File: config.mk
export PLATFORM = ihp-sg13g2
export DESIGN_NAME = falafel_lsu
export DESIGN_NICKNAME = d
export VERILOG_FILES = /design/src/rtl/falafel_pkg.sv /design/src/rtl/falafel_mem_port.sv /design/src/rtl/falafel_lsu.sv
export SDC_FILE = /design/constraint.sdc
export NUM_CORES = 1
export LEC_CHECK = 0
export BUFFER_PORTS_ARGS = -buffer_cell sg13g2_buf_1
export CORE_MARGIN = 20
export CORE_UTILIZATION = 54
export DETAILED_ROUTE_END_ITERATION = 16
export PLACE_DENSITY = 0.88
export REMOVE_ABC_BUFFERS = 1
export SETUP_SLACK_MARGIN = 0.1
export SLEW_MARGIN = 20
export SYNTH_ARGS = -nofsm -noshare
export SYNTH_HDL_FRONTEND = slang
export SYNTH_SLANG_ARGS = --single-unit
File: constraint.sdc
create_clock -name clk_i -period 3.6 [get_ports clk_i]
set_input_delay 0.36 -clock clk_i [delete_from_list [all_inputs] [get_ports clk_i]]
set_output_delay 0.36 -clock clk_i [all_outputs]
set_load 0.1 [all_outputs]
File: src/rtl/falafel_pkg.sv
// falafel_pkg: shared widths, constants and request/response types for the falafel LSU
package falafel_pkg;
  localparam int DATA_W = 64;
  localparam logic [DATA_W-1:0] WORD_BYTES = DATA_W'(DATA_W / 8);
  localparam logic [DATA_W-1:0] LOCK_ADDR = '0;

  typedef enum logic [2:0] {
    LOAD                    = 3'd0,
    EDIT_NEXT_ADDR          = 3'd1,
    EDIT_SIZE_AND_NEXT_ADDR = 3'd2,
    LOCK                    = 3'd3,
    UNLOCK                  = 3'd4
  } req_lsu_op_e;

  typedef struct packed {
    logic [DATA_W-1:0] addr;
    logic [DATA_W-1:0] size;
    logic [DATA_W-1:0] next_addr;
  } header_t;

  typedef struct packed {
    header_t     header;
    req_lsu_op_e lsu_op;
    logic        val;
  } header_req_t;

  typedef struct packed {
    header_t header;
    logic    val;
  } header_rsp_t;
endpackage

File: src/rtl/falafel_mem_port.sv
// falafel_mem_port: single-outstanding req/gnt/rvalid sequencer driven by a level start
module falafel_mem_port
  import falafel_pkg::*;
(
  input  logic              clk_i,
  input  logic              rst_ni,
  input  logic              start,
  input  logic              we,
  input  logic [DATA_W-1:0] addr,
  input  logic [DATA_W-1:0] wdata,
  output logic              done,
  output logic [DATA_W-1:0] rdata,
  output logic              mem_req_o,
  output logic              mem_we_o,
  output logic [DATA_W-1:0] mem_addr_o,
  output logic [DATA_W-1:0] mem_wdata_o,
  input  logic              mem_gnt_i,
  input  logic              mem_rvalid_i,
  input  logic [DATA_W-1:0] mem_rdata_i
);
  logic pend;

  assign mem_req_o   = start & ~pend;
  assign mem_we_o    = start & we;
  assign mem_addr_o  = start ? addr : '0;
  assign mem_wdata_o = start ? wdata : '0;
  assign rdata       = mem_rdata_i;
  assign done        = we ? mem_req_o & mem_gnt_i
                          : start & mem_rvalid_i & (pend | (mem_req_o & mem_gnt_i));

  // a granted read without same-cycle rvalid stays pending; stray rvalid outside a read is ignored
  always_ff @(posedge clk_i or negedge rst_ni) begin
    if (!rst_ni) pend <= 1'b0;
    else if (mem_req_o & mem_gnt_i & ~we & ~mem_rvalid_i) pend <= 1'b1;
    else if (mem_rvalid_i) pend <= 1'b0;
  end
endmodule

File: src/rtl/falafel_lsu.sv
// falafel_lsu: header load/edit and lock/unlock sequencer over a single memory port
module falafel_lsu
  import falafel_pkg::*;
(
  input  logic              clk_i,
  input  logic              rst_ni,
  input  header_req_t       req_i,
  output logic              lsu_ready_o,
  output header_rsp_t       rsp_o,
  input  logic              core_ready_i,
  output logic              mem_req_o,
  output logic              mem_we_o,
  output logic [DATA_W-1:0] mem_addr_o,
  output logic [DATA_W-1:0] mem_wdata_o,
  output logic              mem_lock_o,
  input  logic              mem_gnt_i,
  input  logic              mem_rvalid_i,
  input  logic [DATA_W-1:0] mem_rdata_i
);
  typedef enum logic [3:0] {
    IDLE, RD_SIZE, RD_NEXT, WR_SIZE, WR_NEXT, LOCK_RD, LOCK_WR, UNLOCK_WR, RSP
  } state_e;

  state_e            state, state_nx;
  header_t           hdr;
  req_lsu_op_e       op;
  logic              start, we, done;
  logic [DATA_W-1:0] addr, wdata, rdata;

  // next-state: each access state advances only when its memory transaction completes
  always_comb begin
    state_nx = state;
    case (state)
      IDLE:
        if (req_i.val)
          case (req_i.lsu_op)
            LOAD:                    state_nx = RD_SIZE;
            EDIT_NEXT_ADDR:          state_nx = WR_NEXT;
            EDIT_SIZE_AND_NEXT_ADDR: state_nx = WR_SIZE;
            LOCK:                    state_nx = LOCK_RD;
            UNLOCK:                  state_nx = UNLOCK_WR;
            default:                 state_nx = RSP;
          endcase
      RD_SIZE:                       state_nx = done ? RD_NEXT : state;
      WR_SIZE:                       state_nx = done ? WR_NEXT : state;
      RD_NEXT, WR_NEXT, LOCK_WR, UNLOCK_WR: state_nx = done ? RSP : state;
      LOCK_RD:                       state_nx = done && rdata == '0 ? LOCK_WR : state;
      RSP:                           state_nx = core_ready_i ? IDLE : state;
      default:                       state_nx = IDLE;
    endcase
  end

  // memory access decode and response outputs, all derived from state and captured header
  always_comb begin
    start       = !(state inside {IDLE, RSP});
    we          = state inside {WR_SIZE, WR_NEXT, LOCK_WR, UNLOCK_WR};
    addr        = state inside {RD_SIZE, WR_SIZE} ? hdr.addr
                : state inside {RD_NEXT, WR_NEXT} ? hdr.addr + WORD_BYTES : LOCK_ADDR;
    wdata       = state == WR_SIZE ? hdr.size
                : state == WR_NEXT ? hdr.next_addr
                : state == LOCK_WR ? DATA_W'(1) : '0;
    mem_lock_o  = state inside {LOCK_RD, LOCK_WR};
    lsu_ready_o = state == IDLE;
    rsp_o.val    = state == RSP;
    rsp_o.header = state == RSP && op inside {LOAD, EDIT_NEXT_ADDR, EDIT_SIZE_AND_NEXT_ADDR}
                 ? hdr : '0;
  end

  // state register, request capture on accept, and load data capture on read completion
  always_ff @(posedge clk_i or negedge rst_ni) begin
    if (!rst_ni) begin
      state <= IDLE;
      hdr   <= '0;
      op    <= LOAD;
    end else begin
      state <= state_nx;
      if (state == IDLE && req_i.val) begin
        hdr <= req_i.header;
        op  <= req_i.lsu_op;
      end
      if (state == RD_SIZE && done) hdr.size <= rdata;
      if (state == RD_NEXT && done) hdr.next_addr <= rdata;
    end
  end

  falafel_mem_port u_port (
    .clk_i       (clk_i),
    .rst_ni      (rst_ni),
    .start       (start),
    .we          (we),
    .addr        (addr),
    .wdata       (wdata),
    .done        (done),
    .rdata       (rdata),
    .mem_req_o   (mem_req_o),
    .mem_we_o    (mem_we_o),
    .mem_addr_o  (mem_addr_o),
    .mem_wdata_o (mem_wdata_o),
    .mem_gnt_i   (mem_gnt_i),
    .mem_rvalid_i(mem_rvalid_i),
    .mem_rdata_i (mem_rdata_i)
  );
endmodule

After elaboration in Yosys (flattened, before gate mapping)
Index checks and enable logic that the tools add are counted.
{ "op_classes": {"addsub": 1, "eq_ne": 20, "mux": 22, "bitwise": 11, "reduce_logical": 21} }
{ "op_table": {"columns": ["cell", "n"], "rows": [
  ["2-to-1 mux 64 bit", 8],
  ["2-to-1 mux 192 bit", 1],
  ["2-to-1 mux 128 bit", 1],
  ["adder 64 x 4 -> 64 bit (second input constant)", 1],
  ["zero test 64 bit", 1],
  ["2-to-1 mux 4 bit", 6],
  ["one-hot mux 4 bit (6 select lines)", 1],
  ["one-hot mux 4 bit (5 select lines)", 1],
  ["== test 4 x 3 -> 1 bit (second input constant)", 4],
  ["nonzero test 2 bit", 7],
  ["inequality test 2 bit (second input constant)", 5],
  ["== test 3 x 2 -> 1 bit (second input constant)", 3],
  ["== test 4 x 2 -> 1 bit (second input constant)", 2],
  ["AND 1 bit", 7],
  ["== test 3 x 1 -> 1 bit (second input constant)", 2],
  ["zero test 3 bit", 2],
  ["AND reduction 6 bit", 1],
  ["logical AND 1 bit", 5],
  ["== test 4 x 1 -> 1 bit (second input constant)", 1],
  ["== test 4 bit (second input constant)", 1],
  ["zero test 4 bit", 1],
  ["2-to-1 mux 1 bit", 4],
  ["nonzero test 4 bit", 1],
  ["OR reduction 4 bit", 1],
  ["other kinds (6)", 8]
]} }
{ "totals": {"regBits": 200, "out_inout_bits": 325, "wordCells": 81} }

Longest topological paths before layout
Gate-level depths: netlist of the first run.
{ "logic_depth": {"depth_word": 11, "mapped_depth": 10} }

Cells and area by module
A second synthesis of the first run with hierarchy kept.
{ "unflattened": {"hier_cells": 1770, "area_unflattened_um2": 24372.6} }
{ "by_module_without_submodules": {"columns": ["mod", "n_inst", "cells_each", "area_per_inst_um2", "seq_area_each_um2"], "rows": [
  ["falafel_lsu", 1, 1553, 22315.1, 9748.8],
  ["falafel_mem_port", 1, 217, 2057.5, 49.0]
]} }

Worst setup path before layout of the first run
No wires, ideal clock.
{ "synth_path": {"path_type": "flip-flop to output port", "start": "reg hdr[133] (netlist bit)", "end": "out mem_addr_o[42]", "arrival_time_ps": 1912, "required_time_ps": 3240, "path_slack_ps": 1328, "stages_incl_launch_ff": 9, "path_buffers": 3, "cell_sequence": "dfrbpq_1 -> buf_8 -> nand4_1 -> buf_4 -> or4_1 -> buf_2 -> nor4_2 -> nand3_1 -> o21ai_1"} }
{ "synth_via": {"elab_chain_len": 4} }
{ "synth_lines": {"columns": ["element", "line", "text"], "rows": [
  ["start: declaration", "falafel_lsu.sv:25", "header_t hdr;"],
  ["start signal: assignment", "falafel_lsu.sv:78", "hdr <= req_i.header;"],
  ["adder 64 x 4 -> 64 bit", "falafel_lsu.sv:58", ": state inside {RD_NEXT, WR_NEXT} ? hdr.addr + WORD_BYTES : LOCK_ADDR;"],
  ["2-to-1 mux 64 bit", "falafel_lsu.sv:58", null],
  ["2-to-1 mux 64 bit", "falafel_lsu.sv:57", "addr = state inside {RD_SIZE, WR_SIZE} ? hdr.addr"],
  ["2-to-1 mux 64 bit", "falafel_mem_port.sv:25", "assign mem_addr_o = start ? addr : '0;"],
  ["end: declaration", "falafel_lsu.sv:13", "output logic [DATA_W-1:0] mem_addr_o,"]
]} }
No other way between the ends.

Worst setup path in the final report of the first run
{ "layout_path": {"start": "reg hdr[132] (netlist bit)", "end": "out mem_addr_o[60]"} }
The elaborated chain is that of the path after synthesis.

==> summary.txt, run 1 <==
Clock network
  • CTS tree: done
  • CTS sink cnt: 200
  • CTS root buffer: buf_8
  • Clk pin slew, worst setup/hold paths: about 0.03 ns
  • CTS Buf Count: 49
  • Setup repair bufs after CTS: 0
  • Hold buffer count at cts: 0
  • Latest clock arrival within the worst-skew pair: 0.37 ns
  • Cts repair resizes: 0
  • Longest Clk Path Bufs: 3
  • CTS H-tree lvls: 5

Yosys
  • Top post-synthesis cells by area: dfrbpq_1 43%, a22oi_1 9.4%, o21ai_1 8.8%
  • Synth top area share: 43.4%
  • Mean Syn Cell Area: 14.5 um2
  • Synth warnings: 1
  • Post-Synthesis Cells: 1554
  • Unique cell type count in the Yosys netlist: 30
  • Largest family of logic cells by synthesized area: compound AO/OA/AOI/OAI gates
  • Simple-Gate Fraction of Synth Area: 18.1%
  • XOR/XNOR Fraction of Synth Area: less than 1%
  • Seq cells post-synth: 200
  • Mapped cell area: 0.0226 mm2
  • Multiplexer share of the synthesized area: roughly 5.4%
  • Yosys top cell by area: dfrbpq_1
  • Main flop type after synthesis: dfrbpq_1
  • Post-synthesis compound-gate area fraction: 21.0%
  • Sequential area share after synthesis: 43.4%

Critical path
  • Crit-path slowest cell: nand4_1
  • CP Launch Type: register
  • Worst r2r src: state[0]$_DFFE_PN0P_
  • Critical path required time: 3.24 ns
  • RR Endpoint: hdr[11]$_DFFE_PN0P_
  • R2R cell count: 12
  • Worst Setup SP: hdr[132]$_DFFE_PN0P_
  • Setup crit end kind: output port
  • R2R setup slack: around 1.2 ns
  • Crit path DAT: 2.54 ns
  • CP Cell Sequence: nand4_1, nor4_2, nand4_1, nor4_2, a21oi_1, nor2b_1, buf_1
  • Critical path fanouts, max: 8
  • Critical path class: reg -> out
  • Crit-path max cell delay: approximately 0.44 ns

Power
  • Peak VDD IR: 5.78 mV
  • Sw Ratio: 45.2%
  • Leakage power: roughly 0.98 uW
  • Clock Power Share: 15.4%
  • Power share of the combinational group: 44.0%
  • Sequential power share: 40.7%
  • Sw Pwr: 5930 uW
  • Pint: slightly above 7000 uW
  • Pwr dens: 465 mW/mm2

Hold path
  • Hold path start: mem_rvalid_i
  • Endpoint, Worst Hold: u_port.pend$_DFFE_PN0P_
  • Hold Crit Depth: 2
  • Worst min path class: in -> reg

Floorplan
  • Initial core utilization: 55.3%
  • Site Rows: 53
  • IO Pins: 590
  • Die ar.: 0.0598 mm2
  • TAP cells: 0
  • Core ar.: 0.0409 mm2
  • Die W: 245 um
  • Die Y: 245 um

STA
  • Setup ws final: between 0.6 and 0.7 ns
  • Setup TNS: 0 ns
  • Headroom to the max-slew limit: 72.3%
  • Period minus WS final: 2.90 ns
  • Worst slew pin tran: 0.693 ns
  • Slew Viols, Final: 0
  • RSZ-0062 raised after global routing: no
  • # setup viols final: 0
  • Tcrit/Tclk final: between 80% and 90%
  • Fmax: around 340 MHz
  • Final hold vios: 0
  • Worst Skew: between 0.008 and 0.009 ns
  • Max-fanout violation count: 1

Routing
  • Via count: 14700
  • Post-Route WL: 73.6 mm
  • DRC violations left: 0
  • DR vias/cell: between 6 and 7
  • Post-DRT Antenna Nets: 0
  • Initial drt markers: 1452
  • Drt wl/cell: 33.0 um
  • Drt first pass iters: 4

Place
  • Post-DP HPWL: 61.8 mm
  • Placed cell areas: 0.0267 mm2
  • Buffers added on ports: 589
  • Dpl ws: 1.09 ns
  • GPL Wtd Cong: 0.685

GRT
  • Pin count of the biggest net entering global routing: 17
  • Antenna violations before repair: 0
  • First-pass GRT wire length: around 110 mm
  • Grt ovf: 0
  • Total Routing Usage GR: 15.6%
  • Vias in the first global route: 13800

Final layout
  • Post-route design area: roughly 0.028 mm2
  • Layout area overhead: 25.0%
  • # diodes: 0
  • Fraction of layout cells with a size suffix above 1: 2.87%
  • Fin nets: 2490
  • Core Util, Final: 69.2%

Job
  • Total of max-cap violations: 0

Status
  • Run status: complete, but fails checks
  • Failing checks: max-fanout violations
worst max-delay path by stage:
stage | endpoint | slack [ns]
2_1_floorplan | rsp_o[100] | -1.03
3_3_place_gp | mem_wdata_o[16] | 1.13
3_5_place_dp | mem_wdata_o[57] | 1.09
4_1_cts | mem_wdata_o[57] | 0.69
5_1_grt | mem_addr_o[57] | 0.51
6_report | mem_addr_o[60] | 0.70
metrics by stage:
step,total power (uW),hold WS [ns],std cells
after floorplan,9750,0.287,1388
after global placement,10900,0.300,2174
after detailed placement,11000,0.305,2174
after CTS,13100,0.105,2231
after global routing,13600,0.100,2231
final,13100,0.126,2231
registers in the layout, summed over array words and instances, names as in the netlist:
register     flops
u_port.pend      1
op               3
state            4
hdr            192
kinds of logic after synthesis:
group | after synthesis
flip-flops | 200
XOR/XNOR | 2
AND/OR/NAND/NOR | 434
buffers and inverters | 373
AO/OA/AOI/OAI | 478
multiplexers | 67
power by group through the flow:
stage / clock (uW) / sequential, uW / combinational [uW]
finish: 2020 / 5340 / 5770
global route: 2120 / 5430 / 6070
CTS: 2030 / 5310 / 5720
detailed placement: 0 / 5320 / 5700
global placement: 0 / 5290 / 5590
floorplan: 0 / 5000 / 4740
cells in the final DEF, fill, tap and decap left out, drive strengths merged:
cell type / instances
inv: 215
dfrbpq: 200
buf: 835
nor2b: 5
mux2: 67
nand2: 50
xnor2: 2
nand2b: 8
nor3: 23
nand4: 22
and4: 5
o21ai: 220
and2: 207
a22oi: 195
and3: 6
or2: 7
nor2: 21
a21oi: 47
or4: 3
nand3b: 2
or3: 4
a21o: 16
nand3: 42
nor4: 29
worst max-delay path: cells and delay by family, from the launching register on:
kind | cells | cell delay (ns)
AO/OA/AOI/OAI | 1 | 0.12
buffers and inverters | 1 | 0.36
flip-flops | 1 | 0.25
AND/OR/NAND/NOR | 5 | 1.44
synthesized netlist by cell type, types with 5 or more instances:
library cell	count
nor3_1	19
buf_4	9
nand4_1	22
o21ai_1	220
and4_1	5
buf_1	93
or2_1	7
and3_1	6
nand3_1	42
and2_1	207
a21o_1	16
mux2_1	67
a21oi_1	47
nor2b_1	5
nand2b_1	8
a22oi_1	195
nand2_1	50
buf_8	15
buf_2	49
dfrbpq_1	200
nor4_2	6
inv_1	207
nor2_1	20
nor4_1	23
per-layer routing:
metal   track usage [%]  vias to the layer above  wire, um
Metal5                0                        -       176
Metal1                -                     6815         -
Metal2             35.7                     6866     31500
Metal3             26.6                      962     36300
Metal4            0.898                       34      5620
layout make-up:
class	count	area [um2]
fill	1905	12600
multi-input combinational	981	10100
sequential	200	9800
timing repair buffer	786	5710
clock buffer	49	1500
inverter	207	1130
clock inverter	8	43.5
(Power assumes the default switching activity.)
==> run 2, diff against run 1 <==
ABC_AREA = 1   (was unset)
CORE_UTILIZATION = 49   (was 54)
PLACE_DENSITY = 0.82   (was 0.88)
clock period = 3 ns   (was 3.6 ns; I/O delays follow)
==> summary.txt, run 2 <==
Status
  • Run status: complete, but fails checks
  • Failing checks: max-fanout violations, negative setup slack

Critical path
  • R2R cell count: 15
  • Crit-path slowest cell: dfrbpq_1
  • Crit-path max cell delay: 0.20 ns
  • Setup crit end kind: output port
  • R2R setup slack: between 0.7 and 0.8 ns
  • RR Endpoint: hdr[73]$_DFFE_PN0P_
  • CP Launch Type: register
  • Worst r2r src: state[1]$_DFFE_PN0P_
  • Critical path required time: 2.70 ns
  • Crit path DAT: ~2.9 ns
  • Worst path most repeated cell: buf_1
  • Critical path fanouts, max: 3
  • Critical path class: reg -> out

GRT
  • First-pass GRT wire length: 107 mm
  • Pin count of the biggest net entering global routing: 17
  • Total Routing Usage GR: 15.3%
  • Antenna violations before repair: 0
  • Grt ovf: 0
  • Vias in the first global route: 14100

Clock network
  • CTS tree: done
  • Clk pin slew, worst setup/hold paths: 0.03 ns
  • CTS sink cnt: 200
  • Longest Clk Path Bufs: 3
  • CTS Buf Count: 49
  • CTS root buffer: buf_8
  • Latest clock arrival within the worst-skew pair: about 0.37 ns
  • CTS H-tree lvls: 5

Final layout
  • Register with the most flip-flops: hdr
  • # diodes: 0
  • Max reg flops: between 150 and 200
  • Top Registers: hdr: 192 flops, state: 4 flops, op: 3 flops
  • Fillers: about 2000
  • Post-route design area: 0.0291 mm2
  • Layout area overhead: 37.7%
  • Fraction of layout cells with a size suffix above 1: a little over 8%
  • Fin nets: 2687
  • Most common cell after layout, fill and taps aside: buf_1
  • Highest-count cells in the layout ignoring fill and taps: 766 x buf_1, 319 x o21ai_1, 246 x inv_1

STA
  • Tcrit/Tclk final: 106%
  • Worst Skew: 0.00449 ns
  • Max-fanout violation count: 1
  • Slew Viols, Final: 0
  • Period minus WS final: 3.17 ns
  • Headroom to the max-slew limit: 77.3%
  • Fmax: 316 MHz
  • # setup viols final: 22
  • RSZ-0062 raised after global routing: yes
  • Final hold vios: 0
  • Setup ws final: -0.169 ns
  • Worst slew pin tran: 0.569 ns

Routing
  • Initial drt markers: 1359
  • DR vias/cell: 6.32
  • Drt wl/cell: 32.0 um
  • DRC violations left: 0
  • Post-Route WL: 77.6 mm
  • Via count: about 15000
  • Drt first pass iters: 7
  • Post-DRT Antenna Nets: 0

Yosys
  • Mean Syn Cell Area: around 13 um2
  • Simple-Gate Fraction of Synth Area: 21.5%
  • Top cells by count, synth: 319 x o21ai_1, 252 x nor2_1, 246 x inv_1, 202 x nand2_1, 200 x dfrbpq_1
  • Main flop type after synthesis: dfrbpq_1
  • Synth warnings: 1
  • Most frequent cell after synthesis: o21ai_1
  • Synth top area share: between 40% and 50%
  • Multiplexer share of the synthesized area: 0.0858%
  • Mapped cell area: 0.0211 mm2
  • XOR/XNOR Fraction of Synth Area: 0.206%
  • Post-Synthesis Cells: between 1500 and 2000
  • Top post-synthesis cells by area: dfrbpq_1 46%, o21ai_1 14%, nor2_1 8.7%
  • Seq cells post-synth: 200
  • Largest family of logic cells by synthesized area: compound AO/OA/AOI/OAI gates
  • Yosys top cell by area: dfrbpq_1
  • Unique cell type count in the Yosys netlist: 27
  • Post-synthesis compound-gate area fraction: around 22%
  • Sequential area share after synthesis: 46.4%

Place
  • Post-DP HPWL: 60.8 mm
  • GPL Wtd Cong: 0.663
  • Buffers added on ports: 589
  • Dpl ws: 0.0944 ns
  • Placed cell areas: 0.0264 mm2

Floorplan
  • Die W: 248 um
  • Core ar.: ~0.042 mm2
  • IO Pins: 590
  • Die Y: about 250 um
  • Site Rows: 54
  • Initial core utilization: roughly 50%
  • Die ar.: between 0.06 and 0.07 mm2
  • TAP cells: 0

Job
  • Total of max-cap violations: 0

Hold path
  • Hold Crit Depth: 3
  • Worst min path class: in -> reg
  • Endpoint, Worst Hold: hdr[153]$_DFFE_PN0P_
  • Hold path start: req_i[157]

Power
  • Power after layout: 15700 uW
  • Leakage power: between 1 and 1.5 uW
  • Peak VDD IR: 10.0 mV
  • Pwr dens: about 540 mW/mm2
==> run 2: how the worst max path moves through the flow <==
stage,startpoint,endpoint,slack [ns],cells after the start
6_report,hdr[131]$_DFFE_PN0P_,mem_addr_o[5],-0.17,28
5_1_grt,hdr[133]$_DFFE_PN0P_,mem_addr_o[61],-0.29,17
4_1_cts,hdr[131]$_DFFE_PN0P_,mem_addr_o[62],0.03,19
3_5_place_dp,hdr[132]$_DFFE_PN0P_,mem_addr_o[56],0.09,18
3_3_place_gp,hdr[132]$_DFFE_PN0P_,mem_addr_o[56],0.21,18
2_1_floorplan,state[1]$_DFFE_PN0P_,hdr[0]$_DFFE_PN0P_,-4.92,8
==> run 2: critical path: cells and delay by family (launching register included) <==
family	cells	cell delay, ns
buffers and inverters	25	1.92
DFF	1	0.20
AOI/OAI and AO/OA	1	0.19
xor gates and xnor gates	1	0.11
and+or+nand+nor	1	0.08
==> run 2: timing repair <==
action / in CTS / in global routing
pin swaps: 14 / 24
resized for setup: 12 / 97
hold buffers: 0 / 0
setup buffers: 64 / 15
setup endpoints to repair: 25 / 52
cloned: 0 / 0
==> run 2: cell type report <==
cell class	instances	area [um2]	share of cell area [%]
Clock buffer	49	1500	5.17
Clock inverter	8	43.5	0.150
Inverter	247	1360	4.69
Multi-Input combinational cell	1060	9330	32.1
Sequential cell	200	9800	33.7
Timing Repair Buffer	864	7070	24.3
==> run 2: through the flow <==
step,TNS (ns),utilization [%],instances,hold slack [ns]
2_1_floorplan,-1418.94,-,1507,0.280
3_3_place_gp,0,62.5,2292,0.293
3_5_place_dp,0,62.5,2292,0.297
4_1_cts,0,67.4,2413,0.0703
5_1_grt,-5.34,68.8,2428,0.0605
6_report,-1.67,68.8,2428,0.0912
==> run 2: logic make-up (layout without fill, tap and decap cells) <==
group | count (synthesis) | in the layout
mux | 1 | 1
flops | 200 | 200
xor+xnor | 3 | 3
compound gates | 478 | 478
buf+inv | 356 | 1168
simple gates | 578 | 578
==> run 2: power breakdown <==
part	switching, uW	total, uW	internal, uW
combinational	5780	7470	1700
clock	839	2430	1590
sequential	380	5770	5390
==> run 2: per-layer routing <==
metal | up-vias | global-route usage [%] | wire length [um]
Metal1 | 7116 | - | -
Metal2 | 7176 | 34.9 | 33700
Metal3 | 1014 | 26.2 | 37100
Metal4 | 31 | 0.904 | 6630
Metal5 | - | 0.0562 | 210
==> run 3, diff against run 2 <==
CORE_UTILIZATION = 40   (was 49)
PLACE_DENSITY = 0.69   (was 0.82)
==> summary.txt, run 3 (synthesis gave the netlist of run 2 again) <==
Floorplan
  • TAP cells: 0
  • Die Y: 270 um
  • Site Rows: 60
  • Die W: about 270 um
  • IO Pins: 590
  • Core ar.: between 0.05 and 0.06 mm2
  • Initial core utilization: 40.6%
  • Die ar.: 0.0728 mm2

Power
  • Peak VDD IR: 7.46 mV
  • Pwr dens: approximately 530 mW/mm2
  • Leakage power: 1.61 uW
  • Power after layout: between 15000 and 20000 uW

Place
  • Buffers added on ports: 589
  • Dpl ws: ~0.16 ns
  • GPL Wtd Cong: 0.674
  • Placed cell areas: ~0.027 mm2
  • Post-DP HPWL: approximately 63 mm

Clock network
  • CTS sink cnt: 200
  • CTS root buffer: buf_8
  • CTS tree: done
  • Latest clock arrival within the worst-skew pair: 0.37 ns
  • Hold buffer count at cts: 0
  • CTS Buf Count: 49
  • Longest Clk Path Bufs: 3
  • CTS H-tree lvls: 5
  • Clk pin slew, worst setup/hold paths: roughly 0.03 ns

Final layout
  • Most common cell after layout, fill and taps aside: buf_1
  • Fraction of layout cells with a size suffix above 1: 8.68%
  • Layout area overhead: 37.2%
  • # diodes: 0
  • Highest-count cells in the layout ignoring fill and taps: 733 x buf_1, 319 x o21ai_1, 247 x inv_1
  • Post-route design area: 0.0290 mm2
  • Register with the most flip-flops: hdr
  • Core Util, Final: 55.7%
  • Max reg flops: ~190
  • Top Registers: hdr: 192 flops, state: 4 flops, op: 3 flops
  • Fin nets: 2668

GRT
  • First-pass GRT wire length: 107 mm
  • Antenna violations before repair: 0
  • Vias in the first global route: 14300
  • Total Routing Usage GR: 12.9%
  • Pin count of the biggest net entering global routing: 17
  • Grt ovf: 0

Critical path
  • Critical path fanouts, max: 4
  • Critical path class: reg -> out
  • Crit-path max cell delay: 0.19 ns
  • Setup crit end kind: output port
  • Critical path required time: 2.70 ns
  • Crit-path slowest cell: dfrbpq_2
  • CP Launch Type: register
  • Worst path most repeated cell: buf_1
  • Crit path DAT: 2.77 ns

STA
  • Worst slew pin tran: 0.614 ns
  • # setup viols final: 4
  • Tcrit/Tclk final: 102%
  • Setup ws final: -0.0725 ns
  • Worst Skew: 0.00496 ns
  • Slew Viols, Final: 0
  • Headroom to the max-slew limit: 75.5%
  • Final hold vios: 0
  • Period minus WS final: 3.07 ns
  • Max-fanout violation count: 1
  • RSZ-0062 raised after global routing: yes
  • Worst hold slack: 0.0903 ns
  • Fmax: 325 MHz

Routing
  • DRC violations left: 0
  • Initial drt markers: 729
  • Post-DRT Antenna Nets: 0
  • DR vias/cell: 5.96
  • Drt wl/cell: 31.1 um
  • Via count: 14400
  • Post-Route WL: 74.9 mm
  • Drt first pass iters: 5

Hold path
  • Worst min path class: in -> reg

Status
  • Failing checks: max-fanout violations, negative setup slack
  • Run status: complete, but fails checks

Job
  • Total of max-cap violations: 0
run 3: layer usage:
layer   GRT usage (%)  vias up  wire length, um
Metal2           26.9     6746            32200
Metal5              0        -              142
Metal4          0.515       21             3370
Metal3           24.3      517            39300
Metal1              -     7084                -
run 3: cell type report:
cell class,instances,area [um2]
Inverter,247,1370
Clock inverter,8,43.5
Timing Repair Buffer,845,6980
Fill cell,2980,23000
Clock buffer,49,1500
Multi-Input combinational cell,1060,9310
Sequential cell,200,9800
run 3: stage by stage:
stage,setup TNS [ns],std cells
finish,-0.201,2409
floorplan,-1418.94,1507
global route,-2.93,2409
global placement,0,2300
detailed placement,0,2300
CTS,0,2394
run 3: worst paths after layout:
| path | cells past startpoint | end | start | slack [ns] |
|---|---|---|---|---|
| min in group asynchronous | 2 | hdr[166]$_DFFE_PN0P_ | rst_ni | 0.46 |
| max reg2reg | 15 | hdr[89]$_DFFE_PN0P_ | state[3]$_DFFE_PN0P_ | 0.37 |
| max in group asynchronous | 5 | hdr[24]$_DFFE_PN0P_ | rst_ni | 1.84 |
| min | 2 | u_port.pend$_DFFE_PN0P_ | mem_rvalid_i | 0.09 |
| min reg2reg | 2 | u_port.pend$_DFFE_PN0P_ | u_port.pend$_DFFE_PN0P_ | 0.31 |
| max | 27 | mem_addr_o[17] | hdr[132]$_DFFE_PN0P_ | -0.07 |
run 3: what timing repair did:
action / 4_1_cts / 5_1_grt
gates resized for setup: 15 / 58
pin swaps: 17 / 21
setup endpoints to repair: 24 / 56
setup buffers: 37 / 15
run 3: where the power goes:
part / total (uW) / switching [uW] / internal, uW
Sequential: 5740 / 351 / 5390
Combinational: 7330 / 5620 / 1710
Clock: 2430 / 841 / 1590
run 3: critical path: cells and delay by family, from the launching register on:
kind,cells,cell delay [ns]
AO/OA/AOI/OAI,1,0.10
buffers and inverters,19,1.40
flip-flops,1,0.19
AND/OR/NAND/NOR,7,0.71
